[config.mk]
export PLATFORM = ihp-sg13g2
export DESIGN_NAME = id_stage_pipe
export DESIGN_NICKNAME = d
export VERILOG_FILES = /design/src/rtl/id_stage_pipe_pkg.sv /design/src/rtl/id_operand_mux.sv /design/src/rtl/id_stage_pipe.sv
export SDC_FILE = /design/constraint.sdc
export NUM_CORES = 1
export LEC_CHECK = 0
export ABC_CLOCK_PERIOD_IN_PS = 3300
export BUFFER_PORTS_ARGS = -buffer_cell sg13g2_buf_2
export CAP_MARGIN = 20
export CELL_PAD_IN_SITES_DETAIL_PLACEMENT = 1
export CELL_PAD_IN_SITES_GLOBAL_PLACEMENT = 1
export CORE_UTILIZATION = 39
export CTS_CLUSTER_SIZE = 8
export DETAILED_ROUTE_END_ITERATION = 8
export PLACE_DENSITY_LB_ADDON = 0.1
export SLEW_MARGIN = 15
export SYNTH_ARGS = -nofsm -noshare
export SYNTH_HDL_FRONTEND = slang
export SYNTH_HIERARCHICAL = 1
export SYNTH_SLANG_ARGS = --single-unit
[constraint.sdc]
create_clock -name clk -period 3.3 [get_ports clk]
set_input_delay 0.66 -clock clk [delete_from_list [all_inputs] [get_ports clk]]
set_output_delay 0.66 -clock clk [all_outputs]
set_load 0.01 [all_outputs]
[src/rtl/id_stage_pipe_pkg.sv]
`default_nettype none
// ============================================================================
// Module   : id_stage_pipe_pkg
// Brief    : Opcode/funct constants and instruction field positions for ID.
// Revision : 1.0
// ============================================================================
package id_stage_pipe_pkg;

    localparam logic [5:0] OP_SPECIAL = 6'h00;
    localparam logic [5:0] OP_ADDIU   = 6'h09;
    localparam logic [5:0] OP_ANDI    = 6'h0C;
    localparam logic [5:0] OP_ORI     = 6'h0D;
    localparam logic [5:0] OP_XORI    = 6'h0E;
    localparam logic [5:0] OP_LUI     = 6'h0F;

    localparam logic [5:0] FUNCT_NOP  = 6'h00;
    localparam logic [5:0] FUNCT_ADDU = 6'h21;
    localparam logic [5:0] FUNCT_AND  = 6'h24;
    localparam logic [5:0] FUNCT_OR   = 6'h25;
    localparam logic [5:0] FUNCT_XOR  = 6'h26;

    localparam int OPCODE_MSB = 31;
    localparam int OPCODE_LSB = 26;
    localparam int RS_MSB     = 25;
    localparam int RS_LSB     = 21;
    localparam int RT_MSB     = 20;
    localparam int RT_LSB     = 16;
    localparam int RD_MSB     = 15;
    localparam int RD_LSB     = 11;
    localparam int SHAMT_MSB  = 10;
    localparam int SHAMT_LSB  = 6;
    localparam int FUNCT_MSB  = 5;
    localparam int FUNCT_LSB  = 0;
    localparam int IMM_MSB    = 15;
    localparam int IMM_LSB    = 0;

    localparam int ZERO_REG_ADDR = 0;

    typedef enum logic [1:0] {
        INST_R   = 2'd0,
        INST_I   = 2'd1,
        INST_LUI = 2'd2,
        INST_NOP = 2'd3
    } inst_class_t;

endpackage
`default_nettype wire

[src/rtl/id_operand_mux.sv]
`default_nettype none
// ============================================================================
// Module   : id_operand_mux
// Brief    : Resolves one read operand against prioritised forwarding sources.
// Revision : 1.0
// ============================================================================
module id_operand_mux
    import id_stage_pipe_pkg::*;
#(
    parameter int DATA_WIDTH     = 32,
    parameter int REG_ADDR_WIDTH = 5,
    parameter int NUM_FWD        = 2
) (
    input  logic                             read_en,
    input  logic [REG_ADDR_WIDTH-1:0]        read_addr,
    input  logic [DATA_WIDTH-1:0]            reg_data,
    input  logic [NUM_FWD-1:0]               fwd_valid,
    input  logic [NUM_FWD*REG_ADDR_WIDTH-1:0] fwd_addr,
    input  logic [NUM_FWD*DATA_WIDTH-1:0]     fwd_data,
    output logic [DATA_WIDTH-1:0]            operand
);

    always_comb begin
        operand = reg_data;
        // Walk from oldest to youngest so the lowest matching index wins.
        for (int i = NUM_FWD - 1; i >= 0; i--) begin
            if (fwd_valid[i] && (fwd_addr[i*REG_ADDR_WIDTH +: REG_ADDR_WIDTH] == read_addr)) begin
                operand = fwd_data[i*DATA_WIDTH +: DATA_WIDTH];
            end
        end
        if (!read_en || (read_addr == REG_ADDR_WIDTH'(ZERO_REG_ADDR))) begin
            operand = '0;
        end
    end

endmodule
`default_nettype wire

[src/rtl/id_stage_pipe.sv]
`default_nettype none
// ============================================================================
// Module   : id_stage_pipe
// Brief    : Registered decode stage with handshakes, forwarding, load-use stall.
// Revision : 1.0
// ============================================================================
module id_stage_pipe
    import id_stage_pipe_pkg::*;
#(
    parameter int DATA_WIDTH     = 32,
    parameter int ADDR_WIDTH     = 32,
    parameter int REG_ADDR_WIDTH = 5,
    parameter int NUM_FWD        = 2
) (
    input  logic                              clk,
    input  logic                              rst,
    input  logic                              flush,
    input  logic                              in_valid,
    output logic                              in_ready,
    input  logic [ADDR_WIDTH-1:0]             in_addr,
    input  logic [31:0]                       in_inst,
    output logic                              reg_read_en_1,
    output logic                              reg_read_en_2,
    output logic [REG_ADDR_WIDTH-1:0]         reg_addr_1,
    output logic [REG_ADDR_WIDTH-1:0]         reg_addr_2,
    input  logic [DATA_WIDTH-1:0]             reg_data_1,
    input  logic [DATA_WIDTH-1:0]             reg_data_2,
    input  logic [NUM_FWD-1:0]                fwd_valid,
    input  logic [NUM_FWD*REG_ADDR_WIDTH-1:0] fwd_addr,
    input  logic [NUM_FWD*DATA_WIDTH-1:0]     fwd_data,
    input  logic                              ex_is_load,
    input  logic [REG_ADDR_WIDTH-1:0]         ex_write_addr,
    output logic                              out_valid,
    input  logic                              out_ready,
    output logic [ADDR_WIDTH-1:0]             out_addr,
    output logic [5:0]                        out_funct,
    output logic [DATA_WIDTH-1:0]             out_operand_1,
    output logic [DATA_WIDTH-1:0]             out_operand_2,
    output logic [4:0]                        out_shamt,
    output logic                              out_write_reg_en,
    output logic [REG_ADDR_WIDTH-1:0]         out_write_reg_addr
);

    logic [5:0]                w_opcode;
    logic [15:0]               w_imm;
    logic [REG_ADDR_WIDTH-1:0] w_rs;
    logic [REG_ADDR_WIDTH-1:0] w_rt;
    logic [REG_ADDR_WIDTH-1:0] w_rd;
    inst_class_t               w_class;
    logic                      w_rd_en_1;
    logic                      w_rd_en_2;
    logic [5:0]                w_funct;
    logic [4:0]                w_shamt;
    logic [REG_ADDR_WIDTH-1:0] w_dest;
    logic                      w_write_en;
    logic                      w_use_imm;
    logic [DATA_WIDTH-1:0]     w_imm_val;
    logic [DATA_WIDTH-1:0]     w_res_1;
    logic [DATA_WIDTH-1:0]     w_res_2;
    logic                      w_hazard;

    logic                      r_valid;
    logic [ADDR_WIDTH-1:0]     r_addr;
    logic [5:0]                r_funct;
    logic [DATA_WIDTH-1:0]     r_op_1;
    logic [DATA_WIDTH-1:0]     r_op_2;
    logic [4:0]                r_shamt;
    logic                      r_write_en;
    logic [REG_ADDR_WIDTH-1:0] r_write_addr;

    assign w_opcode = in_inst[OPCODE_MSB:OPCODE_LSB];
    assign w_imm    = in_inst[IMM_MSB:IMM_LSB];
    assign w_rs     = REG_ADDR_WIDTH'(in_inst[RS_MSB:RS_LSB]);
    assign w_rt     = REG_ADDR_WIDTH'(in_inst[RT_MSB:RT_LSB]);
    assign w_rd     = REG_ADDR_WIDTH'(in_inst[RD_MSB:RD_LSB]);

    always_comb begin
        w_class   = INST_NOP;
        w_funct   = FUNCT_NOP;
        w_imm_val = '0;
        case (w_opcode)
            OP_SPECIAL: begin
                w_class = INST_R;
                w_funct = in_inst[FUNCT_MSB:FUNCT_LSB];
            end
            OP_ORI: begin
                w_class   = INST_I;
                w_funct   = FUNCT_OR;
                w_imm_val = DATA_WIDTH'(w_imm);
            end
            OP_ANDI: begin
                w_class   = INST_I;
                w_funct   = FUNCT_AND;
                w_imm_val = DATA_WIDTH'(w_imm);
            end
            OP_XORI: begin
                w_class   = INST_I;
                w_funct   = FUNCT_XOR;
                w_imm_val = DATA_WIDTH'(w_imm);
            end
            OP_ADDIU: begin
                w_class   = INST_I;
                w_funct   = FUNCT_ADDU;
                w_imm_val = {{(DATA_WIDTH-16){w_imm[15]}}, w_imm};
            end
            OP_LUI: begin
                w_class   = INST_LUI;
                w_funct   = FUNCT_OR;
                w_imm_val = DATA_WIDTH'({w_imm, 16'h0000});
            end
            default: ;
        endcase
    end

    // LUI reads nothing, so its operand_1 resolves to zero through the mux.
    always_comb begin
        w_rd_en_1  = 1'b0;
        w_rd_en_2  = 1'b0;
        w_shamt    = 5'd0;
        w_dest     = '0;
        w_write_en = 1'b0;
        w_use_imm  = 1'b0;
        case (w_class)
            INST_R: begin
                w_rd_en_1  = 1'b1;
                w_rd_en_2  = 1'b1;
                w_shamt    = in_inst[SHAMT_MSB:SHAMT_LSB];
                w_dest     = w_rd;
                w_write_en = 1'b1;
            end
            INST_I: begin
                w_rd_en_1  = 1'b1;
                w_dest     = w_rt;
                w_write_en = 1'b1;
                w_use_imm  = 1'b1;
            end
            INST_LUI: begin
                w_dest     = w_rt;
                w_write_en = 1'b1;
                w_use_imm  = 1'b1;
            end
            default: ;
        endcase
        if (w_dest == REG_ADDR_WIDTH'(ZERO_REG_ADDR)) begin
            w_write_en = 1'b0;
        end
    end

    id_operand_mux #(
        .DATA_WIDTH     (DATA_WIDTH),
        .REG_ADDR_WIDTH (REG_ADDR_WIDTH),
        .NUM_FWD        (NUM_FWD)
    ) u_mux_1 (
        .read_en   (w_rd_en_1),
        .read_addr (w_rs),
        .reg_data  (reg_data_1),
        .fwd_valid (fwd_valid),
        .fwd_addr  (fwd_addr),
        .fwd_data  (fwd_data),
        .operand   (w_res_1)
    );

    id_operand_mux #(
        .DATA_WIDTH     (DATA_WIDTH),
        .REG_ADDR_WIDTH (REG_ADDR_WIDTH),
        .NUM_FWD        (NUM_FWD)
    ) u_mux_2 (
        .read_en   (w_rd_en_2),
        .read_addr (w_rt),
        .reg_data  (reg_data_2),
        .fwd_valid (fwd_valid),
        .fwd_addr  (fwd_addr),
        .fwd_data  (fwd_data),
        .operand   (w_res_2)
    );

    assign w_hazard = ex_is_load
                   && (ex_write_addr != REG_ADDR_WIDTH'(ZERO_REG_ADDR))
                   && ((w_rd_en_1 && (ex_write_addr == w_rs))
                    || (w_rd_en_2 && (ex_write_addr == w_rt)));

    assign in_ready      = !flush && !w_hazard && (!r_valid || out_ready);
    assign reg_read_en_1 = w_rd_en_1;
    assign reg_read_en_2 = w_rd_en_2;
    assign reg_addr_1    = w_rs;
    assign reg_addr_2    = w_rt;

    always_ff @(posedge clk or posedge rst) begin
        if (rst) begin
            r_valid      <= 1'b0;
            r_addr       <= '0;
            r_funct      <= FUNCT_NOP;
            r_op_1       <= '0;
            r_op_2       <= '0;
            r_shamt      <= 5'd0;
            r_write_en   <= 1'b0;
            r_write_addr <= '0;
        end else if (flush) begin
            r_valid <= 1'b0;
        end else if (in_valid && in_ready) begin
            r_valid      <= 1'b1;
            r_addr       <= in_addr;
            r_funct      <= w_funct;
            r_op_1       <= w_res_1;
            r_op_2       <= w_use_imm ? w_imm_val : w_res_2;
            r_shamt      <= w_shamt;
            r_write_en   <= w_write_en;
            r_write_addr <= w_dest;
        end else if (out_ready && (w_hazard || !in_valid)) begin
            r_valid <= 1'b0;
        end
    end

    assign out_valid          = r_valid;
    assign out_addr           = r_addr;
    assign out_funct          = r_funct;
    assign out_operand_1      = r_op_1;
    assign out_operand_2      = r_op_2;
    assign out_shamt          = r_shamt;
    assign out_write_reg_en   = r_write_en;
    assign out_write_reg_addr = r_write_addr;

endmodule
`default_nettype wire

==> results of run 1 <==
-- sequential cells by signal (all words and copies together) (netlist names) --
name	count
out_valid	1
out_addr	32
out_write_reg_addr	5
out_funct	6
out_shamt	5
out_operand_1	32
out_operand_2	32
out_write_reg_en	1
-- path summary, 6_finish.rpt --
kind                                          to
min in group asynchronous           out_addr[28]
max reg2reg                          out_addr[5]
max in group asynchronous      out_operand_1[13]
min reg2reg                out_write_reg_addr[3]
min                        out_write_reg_addr[3]
max                                     in_ready
-- worst max-delay path: cells and delay by family --
family / cells / cell delay [ps]
AO/OA/AOI/OAI: 2 / 440
buffers and inverters: 4 / 490
AND/OR/NAND/NOR: 2 / 220
-- report_power, final --
group	internal, mW	switching, mW
Clock	1.45	0.614
Sequential	1.99	0.0333
Combinational	0.262	0.308
Total	3.70	0.955
-- cell families after synthesis --
family          after synthesis  synth area share, %
compound gates              301                 23.0
simple gates                151                 11.3
flops                       114                 38.9
buf+inv                     181                 11.1
xor+xnor                     31                 3.14
mux                          99                 12.5
-- synthesized netlist by cell type (16+ instances only) --
| cell | number |
|---|---|
| nand2_1 | 29 |
| dfrbpq_1 | 114 |
| xnor2_1 | 16 |
| and3_1 | 64 |
| a221oi_1 | 65 |
| buf_8 | 16 |
| o21ai_1 | 117 |
| buf_1 | 80 |
| a22oi_1 | 117 |
| and2_1 | 23 |
| inv_1 | 70 |
| mux2_1 | 99 |
-- area by class of cell --
type / instances / area (um^2) / area share (%)
Clock buffer: 49 / 1500 / 7.99
Clock inverter: 14 / 76.2 / 0.405
Inverter: 70 / 381 / 2.02
Multi-Input combinational cell: 582 / 7170 / 38.1
Sequential cell: 114 / 5580 / 29.7
Timing Repair Buffer: 480 / 4120 / 21.9
-- metrics by stage --
stage | cells | hold WS, ps | worst slack, ps | power (mW)
3_5_place_dp | 1246 | 287 | 689 | 2.61
3_3_place_gp | 1246 | 283 | 738 | 2.60
2_1_floorplan | 877 | 295 | 477 | 2.34
5_1_grt | 1309 | 311 | 725 | 4.81
4_1_cts | 1309 | 294 | 825 | 4.67
6_report | 1309 | 291 | 827 | 4.66
-- routing by layer --
metal | GRT usage [%] | up-vias
Metal2 | 30.2 | 4124
Metal1 | - | 4184
Metal5 | 0 | -
Metal4 | 0.0850 | 0
Metal3 | 20.2 | 197
==> flow_metrics.tcl, run 1 <==
set metrics [dict create \
    status "finished, violations left" \
    violations "fanout limit" \
    antenna_found_initial 0 \
    syn2layout_area_growth_pct 31.2 \
    crit_start "in_inst[26]" \
    layout-drive-gt1-share_pct 30.7 \
    ys_types 32 \
    rows 50 \
    design_area_mm2 0.0188 \
    relSlewSlack_pct 76.8 \
    powerDensity_mw_per_mm2 247 \
    first_global_vias 8996 \
    finalSetupTns_ps 0 \
    synth_area_leaders "dfrbpq_1, mux2_1, a22oi_1, o21ai_1, a221oi_1" \
    ios 342 \
    wirelength_um 49400 \
    die_w_um 227 \
    grt_overflow_total 0 \
    cp_slowest_stage_delay_ps 330 \
    final_core_util_pct 52.0 \
    cts.repair.resized 0 \
    path_class "input port to output port" \
    cp_cell_sequence "buf_2, buf_1, inv_1, nor2_1, o21ai_1, a221oi_1, nor2b_1, buf_2" \
    cts_setup_buffers 0 \
    yosys.area.top_type "dfrbpq_1" \
    worstReg2RegStart "out_valid" \
    irDropWorstVdd_mv 7.62 \
    crit_path_start_kind "input port" \
    place_area_mm2 0.0173 \
    cts_num_sinks 114 \
    whs_path_depth 2 \
    hp-class "register to register" \
    synth_nets 1092 \
    final_common_cell "buf_2" \
    synth_area_mm2 0.0144 \
    post-dp-hpwl_um 40700 \
    period_needed_ps 2470 \
    grt.total_usage_pct 12.4 \
    gp_congestion 0.590 \
    ctsHoldBuffers 0 \
    rrSetupSlack_ps 1740 \
    tapCellCount 0 \
    cp_max_fo 8 \
    cts_buffer_depth 3 \
    grt_max_degree 17 \
    cap_violations 0 \
    worstHoldStart "out_write_reg_addr[3]" \
    cp.required_ps 2640 \
    hold_viol 0 \
    first_iter_violations 586 \
    drv_fanout 1 \
    drv_slew 0 \
    cp_common_cell "buf_2" \
    clk_latency_ps 380 \
    n_antenna_cell 0 \
    drc 0 \
    portBuffers 341 \
    wl_metal4_um 1310 \
    cellLeakagePower_nw 1090 \
    numCtsBuffers 49 \
    wl_metal3_um 22800 \
    die_h_um 227 \
    post_drt_wl_per_cell_um 37.8 \
    cp.arrival_ps 1810 \
    critPathSlowestCell "a221oi_1" \
    dr.pass1.iters 4 \
    die_area_mm2 0.0514 \
    synth_seq_cells 114 \
    worst_pin_slew_ps 582 \
    cp-end-kind "output port" \
    cts-root-buf "buf_8" \
    worst_r2r_path_depth 7 \
    ant_nets 0 \
    ys.warnings.count 5 \
    syn_inst 877 \
    finalNetCount 1512 \
    wl_metal2_um 25300 \
    clk_pin_slew_ps 30 \
    synth_seq_area_share_pct 38.9 \
    synth_flop_cell "dfrbpq_1" \
    fin_crit_sh_pct 74.9 \
    fmaxAchievable_ghz 0.404 \
    grt_pass1_wl_um 71200 \
    cts_tree "done" \
    synth_top_area_share_pct 38.9 \
    vias 8505 \
    htreeDepth 5 \
    initial_core_util_pct 39.6 \
    fin_skew_ps 10.5 \
    synth_area_per_cell_um2 16.4 \
    mostFrequentLayoutCells "buf_2, buf_1, o21ai_1, a22oi_1, dfrbpq_1" \
    nFillCells 2495 \
    rsz0062_at_grt "false" \
    core_mm2 0.0362 \
    routed.top_layer "Metal4" \
    setup-violations-final 0 \
    vias_per_cell 6.50 \
]
Note: power is estimated with default switching activity, not from simulation.
==> run 2: changes to the inputs <==
Settings changed: ABC_CLOCK_PERIOD_IN_PS 3300 to 2500.
Clock period 3.3 ns to 2.5 ns, I/O delays scaled along.
==> run 2 against run 1 <==
Net effect: the flow still finishes with violations (fanout limit); clock-buffer cell count stayed put; core utilization grew 0.63 points; first-iteration DRC count fell by 1.7%; largest cell class unchanged.
==> flow_metrics.tcl, run 2 (synthesized netlist as in run 1, its figures left out) <==
set metrics [dict create \
    antenna_found_initial 0 \
    gp_congestion 0.593 \
    final_common_cell "buf_2" \
    cp_max_fo 8 \
    mostFrequentLayoutCells "buf_2, buf_1, o21ai_1, a22oi_1, dfrbpq_1" \
    finalSetupTns_ps 0 \
    period_needed_ps 2140 \
    cp-end-kind "output port" \
    initial_core_util_pct 39.6 \
    die_h_um 227 \
    finalNetCount 1530 \
    drv_slew 0 \
    rsz0062_at_grt "false" \
    fin_crit_sh_pct 85.4 \
    cts_setup_buffers 0 \
    hp-class "input port to register" \
    critPathSlowestCell "or4_1" \
    rows 50 \
    cp_common_cell "buf_2" \
    post-dp-hpwl_um 41300 \
    relSlewSlack_pct 78.5 \
    htreeDepth 5 \
    syn2layout_area_growth_pct 32.8 \
    post_drt_wl_per_cell_um 37.7 \
    crit_path_start_kind "input port" \
    core_mm2 0.0362 \
    clk_latency_ps 370 \
    status "finished, violations left" \
    vias_per_cell 6.46 \
    vias 8568 \
    seqCellArea_mm2 0.00558 \
    cap_violations 0 \
    wirelength_um 50000 \
    finalNonFillerCells 1327 \
    fmaxAchievable_ghz 0.468 \
    tapCellCount 0 \
    worst_pin_slew_ps 539 \
    first_iter_violations 576 \
    cts_num_sinks 114 \
    setup-violations-final 0 \
    first_global_vias 9109 \
    multi_input_area_mm2 0.00717 \
    n_antenna_cell 0 \
    drc 0 \
    die_area_mm2 0.0514 \
    powerDensity_mw_per_mm2 323 \
    ctsHoldBuffers 0 \
    cp.arrival_ps 1640 \
    grt_max_degree 17 \
    drv_fanout 1 \
    portBuffers 341 \
    power_mw 6.16 \
    grt.total_usage_pct 12.6 \
    cts.repair.resized 0 \
    ios 342 \
    numCtsBuffers 49 \
    place_inst 1264 \
    fin_skew_ps 13.1 \
    grt_overflow_total 0 \
    cts-root-buf "buf_8" \
    irDropWorstVdd_mv 10.1 \
    die_w_um 227 \
    cts_buffer_depth 3 \
    clk_pin_slew_ps 30 \
    violations "fanout limit" \
    cp_cell_sequence "buf_2, or4_1, nor2b_2, nand4_1, a221oi_1, buf_1, nor2b_1, buf_2" \
    dr.pass1.iters 5 \
    ant_nets 0 \
    cp.required_ps 2000 \
    grt_pass1_wl_um 72000 \
    cts_tree "done" \
    hold_viol 0 \
    path_class "input port to output port" \
    layout-drive-gt1-share_pct 31.6 \
    nFillCells 2506 \
    cellLeakagePower_nw 1080 \
    whs_ps 250 \
    cp_slowest_stage_delay_ps 250 \
]
-- run 2: cell types whose count changed in the layout (fill, tap and decap cells not counted) --
| cell | before | now |
|---|---|---|
| inv_1 | 84 | 83 |
| buf_4 | 0 | 4 |
| buf_2 | 349 | 358 |
| buf_8 | 33 | 36 |
| buf_1 | 131 | 133 |
| inv_2 | 0 | 1 |
-- run 2: area by class of cell --
cell class,instances,area share (%)
Inverter,70,2.01
Multi-Input combinational cell,582,37.6
Timing Repair Buffer,498,22.8
Clock buffer,49,7.89
Sequential cell,114,29.3
Clock inverter,14,0.400
-- run 2: metal layers --
layer	track usage, %	routed length, um
Metal5	0	0
Metal4	0.510	1920
Metal3	20.5	23100
Metal2	30.3	25000
-- run 2: power by group --
group	switching [mW]	total [mW]	internal, mW
logic	0.414	0.773	0.358
registers	0.0434	2.67	2.63
clock network	0.796	2.71	1.91
total	1.25	6.16	4.90
-- run 2: metrics by stage --
| stage | setup slack [ps] | utilization (%) | cell area [um^2] |
|---|---|---|---|
| 2_1_floorplan | 491 | - | 14400 |
| 3_3_place_gp | 334 | 48.3 | 17500 |
| 3_5_place_dp | 272 | 48.3 | 17500 |
| 4_1_cts | 366 | 52.7 | 19100 |
| 5_1_grt | 290 | 52.7 | 19100 |
| 6_report | 365 | 52.7 | 19100 |
-- run 2: worst paths after layout --
path | start | endpoint | slack [ps] | cells past startpoint
worst max-delay path | in_inst[29] | in_ready | 360 | 8
worst min-delay path | flush | out_valid | 250 | 2
worst max register to register | out_valid | out_operand_1[25] | 1130 | 8
worst min register to register | out_shamt[1] | out_shamt[1] | 290 | 2
max in group asynchronous | rst | out_operand_2[29] | 1430 | 5
min in group asynchronous | rst | out_addr[20] | 580 | 3
-- run 2: worst max-delay path: cells and delay by family --
family,cells,cell delay [ps]
AOI/OAI and AO/OA,1,150
buffers and inverters,3,360
and+or+nand+nor,4,620
==> run 3: changes to the inputs <==
==> constraint.sdc (replaced) <==
create_clock -name clk -period 2.5 [get_ports clk]
set_input_delay 0.25 -clock clk [delete_from_list [all_inputs] [get_ports clk]]
set_output_delay 0.25 -clock clk [all_outputs]
set_load 0.01 [all_outputs]
==> run 3 against run 2 <==
Net effect: global-route usage is 0.13 points lower; clock skew decreased by 7.0 ps; the run still ends with fanout limit unresolved; combinational power hardly changed; critical endpoint unchanged; first-iteration DRC count rose by 5.2%; critical path depth grew 2; via count down 0.22%; total power is essentially flat; largest cell class unchanged; register-to-register slack worse by 90 ps.
==> flow_metrics.tcl, run 3 (synthesized netlist as in run 1, its figures left out) <==
set metrics [dict create \
    initial_core_util_pct 39.6 \
    cts-root-buf "buf_8" \
    dr.pass1.iters 5 \
    rows 50 \
    grt_pass1_wl_um 71600 \
    relSlewSlack_pct 80.6 \
    rsz0062_at_grt "false" \
    cellLeakagePower_nw 1090 \
    cts_tree "done" \
    drv_slew 0 \
    cp_common_cell "buf_1" \
    fmaxAchievable_ghz 0.532 \
    min_to "out_addr[10]" \
    critPathSlowestCell "or4_1" \
    mostFrequentLayoutCells "buf_2, buf_1, o21ai_1, a22oi_1, dfrbpq_1" \
    fin_skew_ps 6.05 \
    cp.required_ps 2250 \
    vias_per_cell 6.47 \
    cp.buffers_inverters 5 \
    worst_pin_slew_ps 485 \
    core_mm2 0.0362 \
    antenna_found_initial 0 \
    whs_path_depth 2 \
    cts_buffer_depth 3 \
    drv_fanout 1 \
    ios 342 \
    cp_cell_sequence "buf_2, buf_1, or4_1, nor2b_2, nand4_1, a221oi_1, buf_1, buf_1, nor2b_1, buf_2" \
    swShare_pct 20.4 \
    worstReg2RegStart "out_valid" \
    fin_crit_sh_pct 75.2 \
    nFillCells 2499 \
    die_area_mm2 0.0514 \
    gp_congestion 0.592 \
    rrSetupSlack_ps 1040 \
    place_inst 1258 \
    grt_overflow_total 0 \
    seq_power_share_pct 43.5 \
    p_switching_mw 1.25 \
    cts_num_sinks 114 \
    finalNetCount 1525 \
    setup-violations-final 0 \
    finalSetupTns_ps 0 \
    hold_viol 0 \
    violations "fanout limit" \
    worst_r2r_path_depth 7 \
    crit_path_start_kind "input port" \
    cp_slowest_stage_delay_ps 220 \
    wirelength_um 49700 \
    cp_top_family "buffers and inverters" \
    clk_latency_ps 370 \
    post-dp-hpwl_um 41200 \
    cts_setup_buffers 0 \
    htreeDepth 5 \
    grt_max_degree 17 \
    clk_pin_slew_ps 20 \
    cp-end-kind "output port" \
    die_h_um 227 \
    die_w_um 227 \
    whs_ps 69.8 \
    portBuffers 341 \
    p_int_mw 4.90 \
    combPwrFrac_pct 12.6 \
    tapCellCount 0 \
    first_iter_violations 606 \
    ant_nets 0 \
    layout-drive-gt1-share_pct 31.5 \
    syn2layout_area_growth_pct 32.5 \
    final_core_util_pct 52.5 \
    finalNonFillerCells 1322 \
    first_global_vias 9122 \
    vias 8549 \
    final_common_cell "buf_2" \
    cp.arrival_ps 1630 \
    hp-class "input port to register" \
    worstHoldStart "in_addr[10]" \
    drc 0 \
    status "finished, violations left" \
    cp_max_fo 8 \
    clkPwrFrac_pct 43.9 \
    powerDensity_mw_per_mm2 323 \
    period_needed_ps 1880 \
    numCtsBuffers 49 \
    grt.total_usage_pct 12.4 \
    path_class "input port to output port" \
    irDropWorstVdd_mv 10.7 \
    r2r_end "out_operand_1[2]" \
    cap_violations 0 \
    post_drt_wl_per_cell_um 37.6 \
    n_antenna_cell 0 \
]
-- run 3: power groups by stage --
stage	sequential (mW)	combinational (mW)	clock, mW
2_1_floorplan	2.72	0.367	0
3_3_place_gp	2.69	0.749	0
3_5_place_dp	2.69	0.763	0
4_1_cts	2.68	0.770	2.72
5_1_grt	2.68	0.835	2.82
6_report	2.68	0.773	2.70
-- run 3: how the worst max path moves through the flow --
stage | start | to | slack (ps) | cells after the start
detailed placement | in_inst[20] | out_operand_2[9] | 390 | 10
global route | in_inst[28] | in_ready | 500 | 10
floorplan | rst | out_addr[0] | 90 | 1
CTS | in_inst[28] | in_ready | 630 | 10
finish | in_inst[28] | in_ready | 620 | 10
global placement | in_inst[20] | out_operand_2[9] | 460 | 10
-- run 3: cell type report --
class / instances / area (um^2) / area share (%)
clock buffers: 49 / 1500 / 7.91
inverters: 70 / 381 / 2.00
clock inverters: 14 / 76.2 / 0.401
multi-input cells: 582 / 7170 / 37.7
flip-flops and latches: 114 / 5580 / 29.4
repair buffers: 493 / 4310 / 22.6
-- run 3: worst reg2reg max path, stage by stage, from the launching register on --
cell and delay, ps:
dfrbpq_1 170, nor2b_1 80, nor2_1 90, nand2_1 130
nor2_2 330, buf_2 200, buf_1 160, mux2_1 190
-- run 3: timing repair --
action / CTS / global route
hold buffers: 1 / 0
hold endpoints to repair: 1 / 0
resized for setup: 0 / 0
setup endpoints to repair: 0 / 0
-- run 3: stage by stage --
stage	total power, mW	instance area [um^2]	setup WS, ps
floorplan	3.09	14400	86.8
global placement	3.44	17400	458
detailed placement	3.46	17400	395
CTS	6.17	19000	631
global route	6.34	19000	498
finish	6.15	19000	619
-- run 3: routing by layer --
metal	routed length (um)	GRT usage, %	up-vias
Metal1	-	-	4217
Metal3	22700	20.1	221
Metal5	0	0	-
Metal4	1590	0.161	0
Metal2	25400	30.5	4111
